## src/rtl/apu_pkg.sv

```systemverilog
// Shared APU constants and small types: length-counter load table, pulse duty
// patterns and the narrow field types used by the pulse and noise channels.
package apu_pkg;

  typedef logic [1:0] duty_t;
  typedef logic [3:0] vol_t;

  localparam vol_t DECAY_MAX = 4'hF;

  // Indexed by write_data[7:3] on a length write.
  localparam logic [7:0] LENGTH_TABLE [32] = '{
    8'd10,  8'd254, 8'd20,  8'd2,   8'd40,  8'd4,   8'd80,  8'd6,
    8'd160, 8'd8,   8'd60,  8'd10,  8'd14,  8'd12,  8'd26,  8'd14,
    8'd12,  8'd16,  8'd24,  8'd18,  8'd48,  8'd20,  8'd96,  8'd22,
    8'd192, 8'd24,  8'd72,  8'd26,  8'd16,  8'd28,  8'd32,  8'd30
  };

  // Bit n of each entry is the output level at sequencer position n.
  localparam logic [7:0] DUTY_TABLE [4] = '{
    8'b0000_0010,
    8'b0000_0110,
    8'b0001_1110,
    8'b1111_1001
  };

  function automatic logic duty_bit(input duty_t duty, input logic [2:0] pos);
    logic [7:0] pattern;
    pattern  = DUTY_TABLE[duty];
    duty_bit = pattern[pos];
  endfunction

endpackage

```

## src/rtl/envelope_unit.sv

```systemverilog
// Envelope generator: divider clocked by quarter-frame ticks, 4-bit decay level
// with optional looping. Used by the pulse channels and the noise channel.
module envelope_unit
  import apu_pkg::*;
(
  input  logic clk,
  input  logic reset,
  input  logic cpu_en,
  input  logic quarter_frame,
  input  logic restart,
  input  logic loop,
  input  vol_t period,
  output vol_t decay
);

  logic start_flag;
  vol_t divider;

  always_ff @(posedge clk) begin
    if (reset) begin
      start_flag <= 1'b0;
      divider    <= '0;
      decay      <= '0;
    end else if (cpu_en) begin
      if (quarter_frame) begin
        if (start_flag) begin
          decay   <= DECAY_MAX;
          divider <= period;
        end else if (divider == 4'd0) begin
          divider <= period;
          if (decay != 4'd0)
            decay <= decay - 4'd1;
          else if (loop)
            decay <= DECAY_MAX;
        end else begin
          divider <= divider - 4'd1;
        end
      end
      // A restart landing on a tick is seen by the following tick, not this one.
      if (restart)
        start_flag <= 1'b1;
      else if (quarter_frame)
        start_flag <= 1'b0;
    end
  end

endmodule

```

## src/rtl/pulse_output_stage.sv

```systemverilog
// Pulse channel back end: duty sequencer, envelope and length counter producing
// the registered 4-bit channel sample and the length status bit.
module pulse_output_stage
  import apu_pkg::*;
#(
  parameter int CH2 = 0
) (
  input  logic       clk,
  input  logic       reset,
  input  logic       cpu_en,
  input  logic       quarter_frame,
  input  logic       half_frame,
  input  logic       next_step,
  input  logic       mute,
  input  logic       write_ctrl,
  input  logic       write_len,
  input  logic [7:0] write_data,
  input  logic       channel_enable,
  output logic [3:0] sample,
  output logic       length_active
);

  if (CH2 != 0 && CH2 != 1) begin : g_bad_channel
    $error("pulse_output_stage: CH2 must be 0 or 1");
  end

  duty_t      duty;
  logic       halt;
  logic       const_vol;
  vol_t       vol;
  logic [2:0] seq_pos;
  logic [7:0] length;
  vol_t       decay;
  logic       length_nz;
  logic       sounding;
  vol_t       level;

  always_ff @(posedge clk) begin
    if (reset) begin
      duty      <= '0;
      halt      <= 1'b0;
      const_vol <= 1'b0;
      vol       <= '0;
    end else if (cpu_en && write_ctrl) begin
      duty      <= write_data[7:6];
      halt      <= write_data[5];
      const_vol <= write_data[4];
      vol       <= write_data[3:0];
    end
  end

  always_ff @(posedge clk) begin
    if (reset)
      seq_pos <= '0;
    else if (cpu_en) begin
      if (write_len)
        seq_pos <= '0;
      else if (next_step)
        seq_pos <= seq_pos + 3'd1;
    end
  end

  // Disable clears the counter every enabled cycle and blocks reloads.
  always_ff @(posedge clk) begin
    if (reset)
      length <= '0;
    else if (cpu_en) begin
      if (!channel_enable)
        length <= '0;
      else if (write_len)
        length <= LENGTH_TABLE[write_data[7:3]];
      else if (half_frame && length_nz && !halt)
        length <= length - 8'd1;
    end
  end

  envelope_unit u_envelope (
    .clk          (clk),
    .reset        (reset),
    .cpu_en       (cpu_en),
    .quarter_frame(quarter_frame),
    .restart      (write_len),
    .loop         (halt),
    .period       (vol),
    .decay        (decay)
  );

  assign length_nz     = (length != 8'd0);
  assign length_active = length_nz;
  assign sounding      = duty_bit(duty, seq_pos) & length_nz & ~mute;
  assign level         = const_vol ? vol : decay;

  // Sample tracks every clock so mute reaches the mixer without waiting on cpu_en.
  always_ff @(posedge clk) begin
    if (reset)
      sample <= '0;
    else
      sample <= sounding ? level : 4'd0;
  end

endmodule

```

## config.mk

```make
export PLATFORM = ihp-sg13g2
export DESIGN_NAME = pulse_output_stage
export DESIGN_NICKNAME = d
export VERILOG_FILES = /design/src/rtl/apu_pkg.sv /design/src/rtl/envelope_unit.sv /design/src/rtl/pulse_output_stage.sv
export SDC_FILE = /design/constraint.sdc
export NUM_CORES = 1
export LEC_CHECK = 0
export BUFFER_PORTS_ARGS = -buffer_cell sg13g2_buf_1
export CAP_MARGIN = 5
export CELL_PAD_IN_SITES_DETAIL_PLACEMENT = 1
export CELL_PAD_IN_SITES_GLOBAL_PLACEMENT = 2
export CORE_MARGIN = 17
export CORE_UTILIZATION = 38
export CTS_CLUSTER_DIAMETER = 30
export DETAILED_ROUTE_END_ITERATION = 16
export PLACE_DENSITY_LB_ADDON = 0.1
export SYNTH_ARGS = -nofsm -noshare
export SYNTH_HDL_FRONTEND = slang
export SYNTH_HIERARCHICAL = 1
export SYNTH_SLANG_ARGS = --single-unit
export TNS_END_PERCENT = 100
```

## constraint.sdc

```tcl
create_clock -name clk -period 1.1 [get_ports clk]
set_input_delay 0.11 -clock clk [delete_from_list [all_inputs] [get_ports clk]]
set_output_delay 0.11 -clock clk [all_outputs]
set_load 0.05 [all_outputs]
```

==> results of run 1 <==
[power breakdown]
part | switching (W) | internal, W | total [W]
sequential | 0.0000320 | 0.00163 | 0.00166
combinational | 0.000234 | 0.000155 | 0.000389
clock | 0.000291 | 0.000299 | 0.000590
[timing repair]
item | CTS | global route
resized for setup | 1 | 4
setup buffers | 0 | 6
pin swaps | 0 | 4
endpoints found under the setup margin | 1 | 5
[cell families after synthesis]
| logic type | after synthesis | synth area share |
|---|---|---|
| xor+xnor | 1 | 0.00380 |
| compound gates | 80 | 0.204 |
| flops | 32 | 0.410 |
| simple gates | 130 | 0.317 |
| other cells | 2 | 0.00380 |
| buf+inv | 26 | 0.0617 |
[layout make-up]
class                      instances  area share
clock buffer                       9      0.0293
inverter                          14      0.0171
timing repair buffer              58      0.0985
multi-input combinational        211       0.450
tie                               32      0.0521
sequential                        32       0.353
[critical path, cell delays in order, from the launching register on]
cell and delay (ns):
dfrbpq_2 0.19, or4_2 0.27, nor3_2 0.12, buf_2 0.10, nand3_1 0.09, nand3_1 0.07, a221oi_1 0.08
[worst min-delay path by stage]
stage                   from             endpoint  slack [ns]  cells after the start
2_1_floorplan          reset  u_envelope/decay[2]        0.16                      1
3_3_place_gp   write_data[0]               vol[0]        0.28                      3
3_5_place_dp   write_data[2]               vol[2]        0.28                      3
4_1_cts        write_data[2]               vol[2]        0.04                      3
5_1_grt        write_data[2]               vol[2]        0.02                      3
6_report       write_data[2]               vol[2]        0.05                      3
[per-layer routing]
layer	vias to the layer above	routed length (um)
Metal5	-	0
Metal4	0	265
Metal1	1114	-
Metal2	978	4850
Metal3	47	3130
[metrics by stage]
| stage | hold slack [ns] | area, sq um | worst slack [ns] |
|---|---|---|---|
| after floorplan | 0.163 | 4040 | 0.00498 |
| after global placement | 0.281 | 4270 | -0.000130 |
| after detailed placement | 0.283 | 4270 | 0.00969 |
| after CTS | 0.0368 | 4410 | 0.0255 |
| after global routing | 0.0219 | 4460 | -0.0183 |
| final | 0.0462 | 4460 | 0.0551 |
[cell usage after synthesis (6+ instances only)]
master | count | area (sq um)
nand2b_1 | 7 | 63.5
and2_1 | 6 | 54.4
inv_1 | 14 | 76.2
nor3_1 | 12 | 109
nand2_1 | 32 | 232
a21oi_1 | 40 | 363
o21ai_1 | 26 | 236
or2_1 | 7 | 63.5
nor2b_1 | 14 | 127
nand3_1 | 8 | 72.6
nor2_1 | 22 | 160
dfrbpq_1 | 32 | 1570
[registers in the layout, indices dropped and copies added, names as in the netlist]
signal,count
const_vol,1
duty,2
halt,1
length,8
sample,4
seq_pos,3
u_envelope/decay,4
u_envelope/divider,4
u_envelope/start_flag,1
vol,4
==> impl_summary.log, run 1 <==
[metrics] Final Max Slew Viols: 0
[metrics] root buffer cell: buf_4
[metrics] result of the run: finished, final reports clean
[metrics] GR Metal4 Demand/Resource: 0.00105
[metrics] RSZ-0062 raised after global routing: true
[metrics] number of library cell types mapped by synthesis: 32
[metrics] count of standard-cell rows: 26
[metrics] Worst Tran Pin Value: 0.233 ns
[metrics] period utilization: 0.950
[metrics] highest-count cells in the layout ignoring fill and taps: buf_1 (51), a21oi_1 (40), nand2_1 (32), tiehi (32), dfrbpq_1 (29)
[metrics] utilization of the core after routing: 0.454
[metrics] initial DRC count: 133
[metrics] Clock transition at path regs: 0.04 ns
[metrics] total die area: 18000 sq um
[metrics] element type at the critical path end: flop
[metrics] count of buffers from port buffering: 22
[metrics] Overall Global Routing Usage: 0.0679
[metrics] source-to-sink clock delay at the later pin of the worst-skew pair: 0.22 ns
[metrics] combined flip-flop and latch cell area: 1570 sq um
[metrics] Crit. Startpoint: length[0]
[metrics] global-route wire length before repair: 13.6 mm
[metrics] cell leakage power: 314 nW
[metrics] number of sinks on the clock net: 32
[metrics] predominant post-synthesis flop cell: dfrbpq_1
[metrics] combined area of the multi-input logic cells: 2010 sq um
[metrics] most crowded layer after global routing: Metal2
[metrics] number of tap cells added at floorplan: 0
[metrics] IR drop worst, VDD: 5.27 mV
[metrics] vias in the first global route: 2170
[metrics] pins over their fanout limit: 0
[metrics] pin count of the biggest net entering global routing: 9
[metrics] Period minus WS final: 1.04 ns
[metrics] placed cell count: 341
[metrics] clock skew: 0.00612 ns
[metrics] flop-to-flop setup slack: 0.06 ns
[metrics] net count reported at finish: 376
[metrics] Worst EP required: 1.20 ns
[metrics] share of cells above drive strength 1: 0.0955
[metrics] achievable frequency: 0.957 GHz
[metrics] top-level port count: 23
[metrics] class of the tightest hold or removal check: input port to flop
[metrics] instance count of the mapped netlist: 271
[metrics] commonest non-fill, non-tap cell in the layout: buf_1
[metrics] post-route insts no fill: 356
[metrics] weighted congestion at the end of routability-driven global placement: 0.453
[metrics] wire length per cell: 23.2 um
[metrics] core outline area: 9810 sq um
[metrics] type of the worst setup path: flop to flop
[metrics] Die Span Y: 134 um
[metrics] RR Startpoint: length[0]
[metrics] diode insertion count for antenna repair: 0
[metrics] vias per std cell: 6.01
[metrics] arrival time at the worst endpoint: 1.14 ns
[metrics] post-route ant nets: 0
[metrics] drt drc: 0
[metrics] WL final: 8.25 mm
[metrics] maximum clock path buffer count: 2
[metrics] number of inserted filler cells in the final layout: 742
[metrics] endpoint of the lowest-slack register-to-register path: length[6]
[metrics] reg2reg path depth: 6
[metrics] overall power consumption: 0.00264 W
[metrics] GR Layer Usage Metal3: 0.0901
[metrics] HPWL reported at the end of detailed placement: 6.43 mm
[metrics] CP startpoint kind: flop
[metrics] number of levels in the clock H-tree: 3
[metrics] Critical Path Sink: length[6]
[metrics] share of synthesized area occupied by flip-flops and latches: 0.410
[metrics] P per Cell Area: 593 nW/um^2
[metrics] area of the mapped netlist: 3820 sq um
[metrics] area added between synthesis and finish: 16.6%
[metrics] GRT overflow: 0
[metrics] largest fanout on the critical path: 3
[metrics] final number of setup-violating endpoints: 0
[metrics] syn avg cell area: 14.1 sq um
[metrics] antenna violations before repair: 0
[metrics] TritonCTS clock tree: done
[metrics] Metal2 global-route usage: 0.193
[metrics] initial standard-cell utilization of the core: 0.390
[metrics] Max Cap Viol: 0
[metrics] Post-CTS Hold Fix Bufs: 0
[metrics] Die Span X: 134 um
[metrics] relative slew slack: 0.907
[metrics] Hold Violations, Final: 0
[metrics] via total after detailed routing: 2139
[metrics] first drt pass iteration count: 4
[metrics] number of buffers inserted during clock tree synthesis: 9
[metrics] count of warnings emitted by yosys: 4
[metrics] number of register bits inferred by synthesis: 32
[metrics] final total negative setup slack: 0 ns
Power figures use the tool's default switching activity.
==> run 2: changes to the inputs <==
--- a/config.mk
+++ b/config.mk
@@ -13,6 +13,7 @@
 export CORE_UTILIZATION = 38
 export CTS_CLUSTER_DIAMETER = 30
 export DETAILED_ROUTE_END_ITERATION = 16
+export MAX_ROUTING_LAYER = Metal4
 export PLACE_DENSITY_LB_ADDON = 0.1
 export SYNTH_ARGS = -nofsm -noshare
 export SYNTH_HDL_FRONTEND = slang
==> run 2 against run 1 <==
Sequential power about the same. Register-to-register slack about the same. Clock power about the same. Sequential cell count unchanged. Wire length decreased by 0.22%. Largest cell class unchanged.
==> impl_summary.log, run 2 (synthesized netlist as in run 1, its figures left out) <==
[metrics] result of the run: finished, final reports clean
[metrics] period utilization: 0.948 (-0.00220)
[metrics] net switching fraction of the power: 0.211 (about the same)
[metrics] vias in the first global route: 2182 (+0.55%)
[metrics] via total after detailed routing: 2096 (-2.0%)
[metrics] Max Cap Viol: 0 (unchanged)
[metrics] combinational share of power: 0.146 (about the same)
[metrics] critical path's slowest cell: or4_2
[metrics] P per Cell Area: 593 nW/um^2 (about the same)
[metrics] relative slew slack: 0.910 (+0.00272)
[metrics] final number of setup-violating endpoints: 0 (unchanged)
[metrics] count of standard-cell rows: 26 (unchanged)
[metrics] endpoint of the lowest-slack register-to-register path: length[6]
[metrics] type of the worst setup path: flop to flop
[metrics] highest-count cells in the layout ignoring fill and taps: buf_1 (51), a21oi_1 (40), nand2_1 (32), tiehi (32), dfrbpq_1 (29)
[metrics] Period minus WS final: 1.04 ns (-0.00242 ns)
[metrics] Min Hold Slack: 0.0439 ns (-0.00221 ns)
[metrics] cell internal pwr: 0.00209 W (about the same)
[metrics] reg2reg path depth: 6 (unchanged)
[metrics] Clock transition at path regs: 0.04 ns (about the same)
[metrics] Metal2 global-route usage: 0.196 (+0.00288)
[metrics] weighted congestion at the end of routability-driven global placement: 0.556 (+23%)
[metrics] first drt pass iteration count: 4 (unchanged)
[metrics] commonest non-fill, non-tap cell in the layout: buf_1
[metrics] TritonCTS clock tree: done
[metrics] class of the tightest hold or removal check: input port to flop
[metrics] GR Metal4 Demand/Resource: 0.00105 (unchanged)
[metrics] wire length per cell: 23.1 um (-0.22%)
[metrics] global-route wire length before repair: 13.6 mm (+0.15%)
[metrics] CP startpoint kind: flop
[metrics] number of sinks on the clock net: 32 (unchanged)
[metrics] arrival time at the worst endpoint: 1.14 ns (about the same)
[metrics] post-route ant nets: 0 (unchanged)
[metrics] GR Layer Usage Metal3: 0.0879 (-0.00219)
[metrics] cells along the critical path: or4_2 -> nor3_2 -> buf_2 -> nand3_1 -> nand3_1 -> a221oi_1
[metrics] critical path's largest stage delay: 0.27 ns (about the same)
[metrics] number of buffers inserted during clock tree synthesis: 9 (unchanged)
[metrics] flop-to-flop setup slack: 0.06 ns (about the same)
[metrics] antenna violations before repair: 0 (unchanged)
[metrics] number of tap cells added at floorplan: 0 (unchanged)
[metrics] RR Startpoint: length[0]
[metrics] net count reported at finish: 376 (unchanged)
[metrics] WL final: 8.23 mm (-0.22%)
[metrics] Die Span Y: 134 um (unchanged)
[metrics] Post-CTS Hold Fix Bufs: 0 (unchanged)
[metrics] dominant cell type by count on the critical path: nand3_1
[metrics] clock skew: 0.00653 ns (+0.000413 ns)
[metrics] IR drop worst, VDD: 5.31 mV (+0.92%)
[metrics] source-to-sink clock delay at the later pin of the worst-skew pair: 0.23 ns (about the same)
[metrics] Overall Global Routing Usage: 0.0943 (+0.0264)
[metrics] hold path cells: 3 (unchanged)
[metrics] root buffer cell: buf_4
[metrics] diode insertion count for antenna repair: 0 (unchanged)
[metrics] total die area: 18000 sq um (unchanged)
[metrics] largest fanout on the critical path: 3 (unchanged)
[metrics] maximum clock path buffer count: 2 (unchanged)
[metrics] flip-flop count of the largest register, all copies and words added: 8 (unchanged)
[metrics] clock power share: 0.224 (about the same)
[metrics] pin count of the biggest net entering global routing: 9 (unchanged)
[metrics] achievable frequency: 0.959 GHz (+0.23%)
[metrics] drt drc: 0 (unchanged)
[metrics] Worst EP required: 1.20 ns (about the same)
[metrics] register with the most flip-flops: length
[metrics] element type at the critical path end: flop
[metrics] Final Max Slew Viols: 0 (unchanged)
[metrics] initial DRC count: 150 (+13%)
[metrics] Die Span X: 134 um (unchanged)
[metrics] overall power consumption: 0.00264 W (about the same)
[metrics] vias per std cell: 5.89 (-2.0%)
[metrics] count of buffers from port buffering: 22 (unchanged)
[metrics] area added between synthesis and finish: 16.6% (unchanged)
[metrics] initial standard-cell utilization of the core: 0.390 (unchanged)
[metrics] core outline area: 9810 sq um (unchanged)
[metrics] cell leakage power: 314 nW (unchanged)
[metrics] RSZ-0062 raised after global routing: true
[metrics] GRT overflow: 0 (unchanged)
[metrics] top-level port count: 23 (unchanged)
[metrics] hold_sp: write_data[2]
[metrics] Worst Hold End: vol[2]
[metrics] Worst Tran Pin Value: 0.226 ns (-0.00683 ns)
[metrics] Hold Violations, Final: 0 (unchanged)
[metrics] pins over their fanout limit: 0 (unchanged)
[metrics] share of cells above drive strength 1: 0.0955 (unchanged)
[metrics] number of inserted filler cells in the final layout: 742 (unchanged)
[metrics] share of power burned in registers: 0.630 (about the same)
[metrics] power dissipated by switching net loads: 0.000557 W (about the same)
[metrics] most crowded layer after global routing: Metal2
[metrics] HPWL reported at the end of detailed placement: 6.43 mm (unchanged)
[metrics] number of levels in the clock H-tree: 3 (unchanged)
[run 2: cell counts in the layout (fill, tap and decap cells not counted)]
No cell type changed its count.
[run 2: layout make-up]
cell class,instances,area (sq um),area share
Multi-Input combinational cell,211,2010,0.450
Sequential cell,32,1570,0.353
Timing Repair Buffer,58,439,0.0985
Tie cell,32,232,0.0521
Clock buffer,9,131,0.0293
Inverter,14,76.2,0.0171
[run 2: critical path, delay by kind of cell (launching register included)]
family | cells | cell delay (ns)
simple gates | 4 | 0.53
flops | 1 | 0.19
buf+inv | 1 | 0.10
compound gates | 1 | 0.08
[run 2: worst max path at each step]
stage                  start   endpoint  slack [ns]  cells after the start
6_report           length[0]  length[6]        0.06                      6
5_1_grt            length[5]  length[4]       -0.02                      5
4_1_cts            length[2]  length[4]        0.03                      5
3_5_place_dp   write_data[5]  length[3]        0.01                      7
3_3_place_gp   write_data[5]  length[3]     -0.0001                      7
2_1_floorplan      length[0]  sample[0]       0.005                      5
[run 2: timing repair]
action,in CTS,in global routing
pin swaps,0,4
setup buffers,0,6
gates resized for setup,1,4
endpoints found under the setup margin,1,5
[run 2: per-stage QoR]
stage / TNS [ns] / util / instances / worst slack [ns] / instance area (sq um)
2_1_floorplan: 0 / - / 301 / 0.00498 / 4040
3_3_place_gp: -0.000130 / 0.436 / 341 / -0.000130 / 4270
3_5_place_dp: 0 / 0.436 / 341 / 0.00969 / 4270
4_1_cts: 0 / 0.449 / 350 / 0.0255 / 4410
5_1_grt: -0.0412 / 0.454 / 356 / -0.0212 / 4460
6_report: 0 / 0.454 / 356 / 0.0575 / 4460
[run 2: power groups by stage]
stage,registers (W),logic (W),clock network (W)
after floorplan,0.00167,0.000270,0
after global placement,0.00168,0.000368,0
after detailed placement,0.00168,0.000368,0
after CTS,0.00166,0.000372,0.000616
after global routing,0.00167,0.000434,0.000671
final,0.00167,0.000386,0.000592
[run 2: metal layers]
metal,vias to the layer above,wire length [um]
Metal5,-,0
Metal4,0,278
Metal3,36,3090
Metal2,948,4860
Metal1,1112,-
==> run 3: changes to the inputs <==
--- a/config.mk
+++ b/config.mk
@@ -10,11 +10,12 @@
 export CELL_PAD_IN_SITES_DETAIL_PLACEMENT = 1
 export CELL_PAD_IN_SITES_GLOBAL_PLACEMENT = 2
 export CORE_MARGIN = 17
-export CORE_UTILIZATION = 38
+export CORE_UTILIZATION = 34
 export CTS_CLUSTER_DIAMETER = 30
 export DETAILED_ROUTE_END_ITERATION = 16
 export MAX_ROUTING_LAYER = Metal4
 export PLACE_DENSITY_LB_ADDON = 0.1
+export SKIP_CTS_REPAIR_TIMING = 1
 export SYNTH_ARGS = -nofsm -noshare
 export SYNTH_HDL_FRONTEND = slang
 export SYNTH_HIERARCHICAL = 1
==> constraint.sdc (replaced) <==
create_clock -name clk -period 0.9 [get_ports clk]
set_input_delay 0.09 -clock clk [delete_from_list [all_inputs] [get_ports clk]]
set_output_delay 0.09 -clock clk [all_outputs]
set_load 0.05 [all_outputs]
==> run 3 against run 2 <==
The flow now finishes with violations (setup timing). First-iteration DRC count is 21% lower. Setup slack got worse by 0.18 ns. Wire length rose by 11%. Total power increased by 30%. Worst hold slack got worse by 0.013 ns. Sequential cell count is the same. Via count is 5.5% higher. Clock-buffer cell count grew 7. Sequential power grew 22%. Largest cell class unchanged.
==> impl_summary.log, run 3 (synthesized netlist as in run 1, its figures left out) <==
[metrics] arrival time at the worst endpoint: 1.11 ns (-0.03 ns)
[metrics] Final Max Slew Viols: 0 (unchanged)
[metrics] vias in the first global route: 2423 (+11%)
[metrics] commonest non-fill, non-tap cell in the layout: buf_1
[metrics] vias per std cell: 5.43 (-7.7%)
[metrics] initial standard-cell utilization of the core: 0.355 (-0.0349)
[metrics] Worst EP required: 0.99 ns (-0.21 ns)
[metrics] diode insertion count for antenna repair: 0 (unchanged)
[metrics] IR drop worst, VDD: 6.32 mV (+19%)
[metrics] element type at the critical path end: flop
[metrics] first drt pass iteration count: 4 (unchanged)
[metrics] GRT overflow: 0 (unchanged)
[metrics] WL Metal3: 3.54 mm (+15%)
[metrics] cells along the critical path: or4_2 -> nor3_2 -> or2_1 -> nand2_1 -> a221oi_1
[metrics] area added between synthesis and finish: 29.6%
[metrics] result of the run: complete, but fails checks
[metrics] root buffer cell: buf_4
[metrics] placed cell area: 4650 sq um (+8.7%)
[metrics] number of tap cells added at floorplan: 0 (unchanged)
[metrics] failing checks: setup timing
[metrics] share of power burned in registers: 0.589 (-0.041)
[metrics] flip-flop count of the largest register, all copies and words added: 8 (unchanged)
[metrics] PnR worst setup slack: -0.125 ns (-0.182 ns)
[metrics] post-route ant nets: 0 (unchanged)
[metrics] WL final: 9.14 mm (+11%)
[metrics] critical path's slowest cell: or4_2
[metrics] number of levels in the clock H-tree: 3 (unchanged)
[metrics] count of standard-cell rows: 27 (+3.8%)
[metrics] clock power share: 0.239 (+0.015)
[metrics] clock skew: 0.00463 ns (-0.00190 ns)
[metrics] Die Span Y: 140 um (+4.3%)
[metrics] weighted congestion at the end of routability-driven global placement: 0.554 (-0.36%)
[metrics] Metal2 Routed Length: 5.59 mm (+15%)
[metrics] antenna violations before repair: 0 (unchanged)
[metrics] Clock transition at path regs: 0.04 ns (about the same)
[metrics] global-route wire length before repair: 14.8 mm (+8.9%)
[metrics] initial DRC count: 118 (-21%)
[metrics] critical path's largest stage delay: 0.28 ns (about the same)
[metrics] type of the worst setup path: flop to flop
[metrics] Overall Global Routing Usage: 0.0924 (-0.00192)
[metrics] pin count of the biggest net entering global routing: 9 (unchanged)
[metrics] share of cells above drive strength 1: 0.147 (+0.0519)
[metrics] register with the most flip-flops: length
[metrics] cell internal pwr: 0.00271 W (+30%)
[metrics] Die Span X: 140 um (+4.3%)
[metrics] Period minus WS final: 1.02 ns (-0.0178 ns)
[metrics] TritonCTS clock tree: done
[metrics] final number of setup-violating endpoints: 9 (+9)
[metrics] power dissipated by switching net loads: 0.000736 W (+32%)
[metrics] P per Cell Area: 694 nW/um^2 (+17%)
[metrics] post-route insts no fill: 407 (+14%)
[metrics] RSZ-0062 raised after global routing: true
[metrics] net count reported at finish: 420 (+12%)
[metrics] via total after detailed routing: 2211 (+5.5%)
[metrics] count of buffers from port buffering: 22 (unchanged)
[metrics] total die area: 19600 sq um (+8.7%)
[metrics] Min Hold Slack: 0.0305 ns (-0.0134 ns)
[metrics] post-route design area: 4960 sq um (+11%)
[metrics] relative slew slack: 0.914 (+0.00393)
[metrics] total Metal4 wirelength after detailed routing: 15 um (-95%)
[metrics] Hold Violations, Final: 0 (unchanged)
[metrics] largest fanout on the critical path: 3 (unchanged)
[metrics] highest-count cells in the layout ignoring fill and taps: buf_1 (92), a21oi_1 (36), tiehi (32), nand2_1 (30), dfrbpq_1 (27)
[metrics] pins over their fanout limit: 0 (unchanged)
[metrics] maximum clock path buffer count: 2 (unchanged)
[metrics] number of sinks on the clock net: 32 (unchanged)
[metrics] period utilization: 1.14 (+0.191)
[metrics] worst setup slack after placement: -0.122 ns (-0.132 ns)
[metrics] kind of cell adding the most delay to the critical path: simple AND/OR/NAND/NOR gates
[metrics] combinational share of power: 0.172 (+0.026)
[metrics] crit path buf inv count: 0 (-1)
[metrics] top-level port count: 23 (unchanged)
[metrics] Worst Tran Pin Value: 0.216 ns (-0.00987 ns)
[metrics] overall power consumption: 0.00344 W (+30%)
[metrics] source-to-sink clock delay at the later pin of the worst-skew pair: 0.22 ns (about the same)
[metrics] achievable frequency: 0.976 GHz (+1.7%)
[metrics] CP startpoint kind: flop
[metrics] Max Cap Viol: 0 (unchanged)
[metrics] wire length per cell: 22.5 um (-2.8%)
[metrics] HPWL reported at the end of detailed placement: 7.21 mm (+12%)
[metrics] core outline area: 10800 sq um (+9.8%)
[metrics] placed cell count: 387 (+13%)
[metrics] class of the tightest hold or removal check: input port to flop
[metrics] net switching fraction of the power: 0.214 (+0.00300)
[metrics] number of buffers inserted during clock tree synthesis: 9 (unchanged)
[metrics] drt drc: 0 (unchanged)
[metrics] cell leakage power: 337 nW (+7.4%)
run 3: cell count changes in the layout (fill, tap and decap cells not counted), sizes merged:
cell  previous run  this run
buf             67       118
run 3: path summary, 6_finish.rpt:
| check | end | slack, ns | from | cells past startpoint |
|---|---|---|---|---|
| setup / recovery | length[6] | -0.12 | length[1] | 5 |
| hold / removal | vol[2] | 0.03 | write_data[2] | 3 |
| setup reg to reg | length[6] | -0.12 | length[1] | 5 |
| hold reg to reg | const_vol | 0.31 | const_vol | 2 |
run 3: metal layers:
| layer | vias up | track usage | share of wire |
|---|---|---|---|
| Metal1 | 1210 | - | - |
| Metal2 | 991 | 0.185 | 0.61 |
| Metal3 | 10 | 0.0923 | 0.39 |
| Metal4 | 0 | 0 | 0.0016 |
| Metal5 | - | - | 0 |
run 3: cell type report:
cell class	count	area, sq um
Fill cell	841	5820
Multi-Input combinational cell	211	2080
Sequential cell	32	1580
Timing Repair Buffer	102	811
Tie cell	32	232
Clock buffer	16	181
Inverter	14	76.2
run 3: tightest hold or removal path, delay by kind of cell:
kind            cells  cell delay, ns
simple gates        1            0.03
buf+inv             1            0.05
compound gates      1            0.05
run 3: through the flow:
step / util / TNS [ns]
floorplan: - / -0.313
global placement: 0.431 / -0.665
detailed placement: 0.431 / -1.02
CTS: 0.448 / -1.09
global route: 0.460 / -1.41
finish: 0.460 / -0.646
run 3: power by group through the flow:
stage               Combinational [W]  Sequential (W)  Clock [W]
floorplan                    0.000333         0.00205          0
global placement             0.000524         0.00205          0
detailed placement           0.000530         0.00205          0
CTS                          0.000533         0.00203   0.000856
global route                 0.000654         0.00203   0.000929
finish                       0.000591         0.00203   0.000822
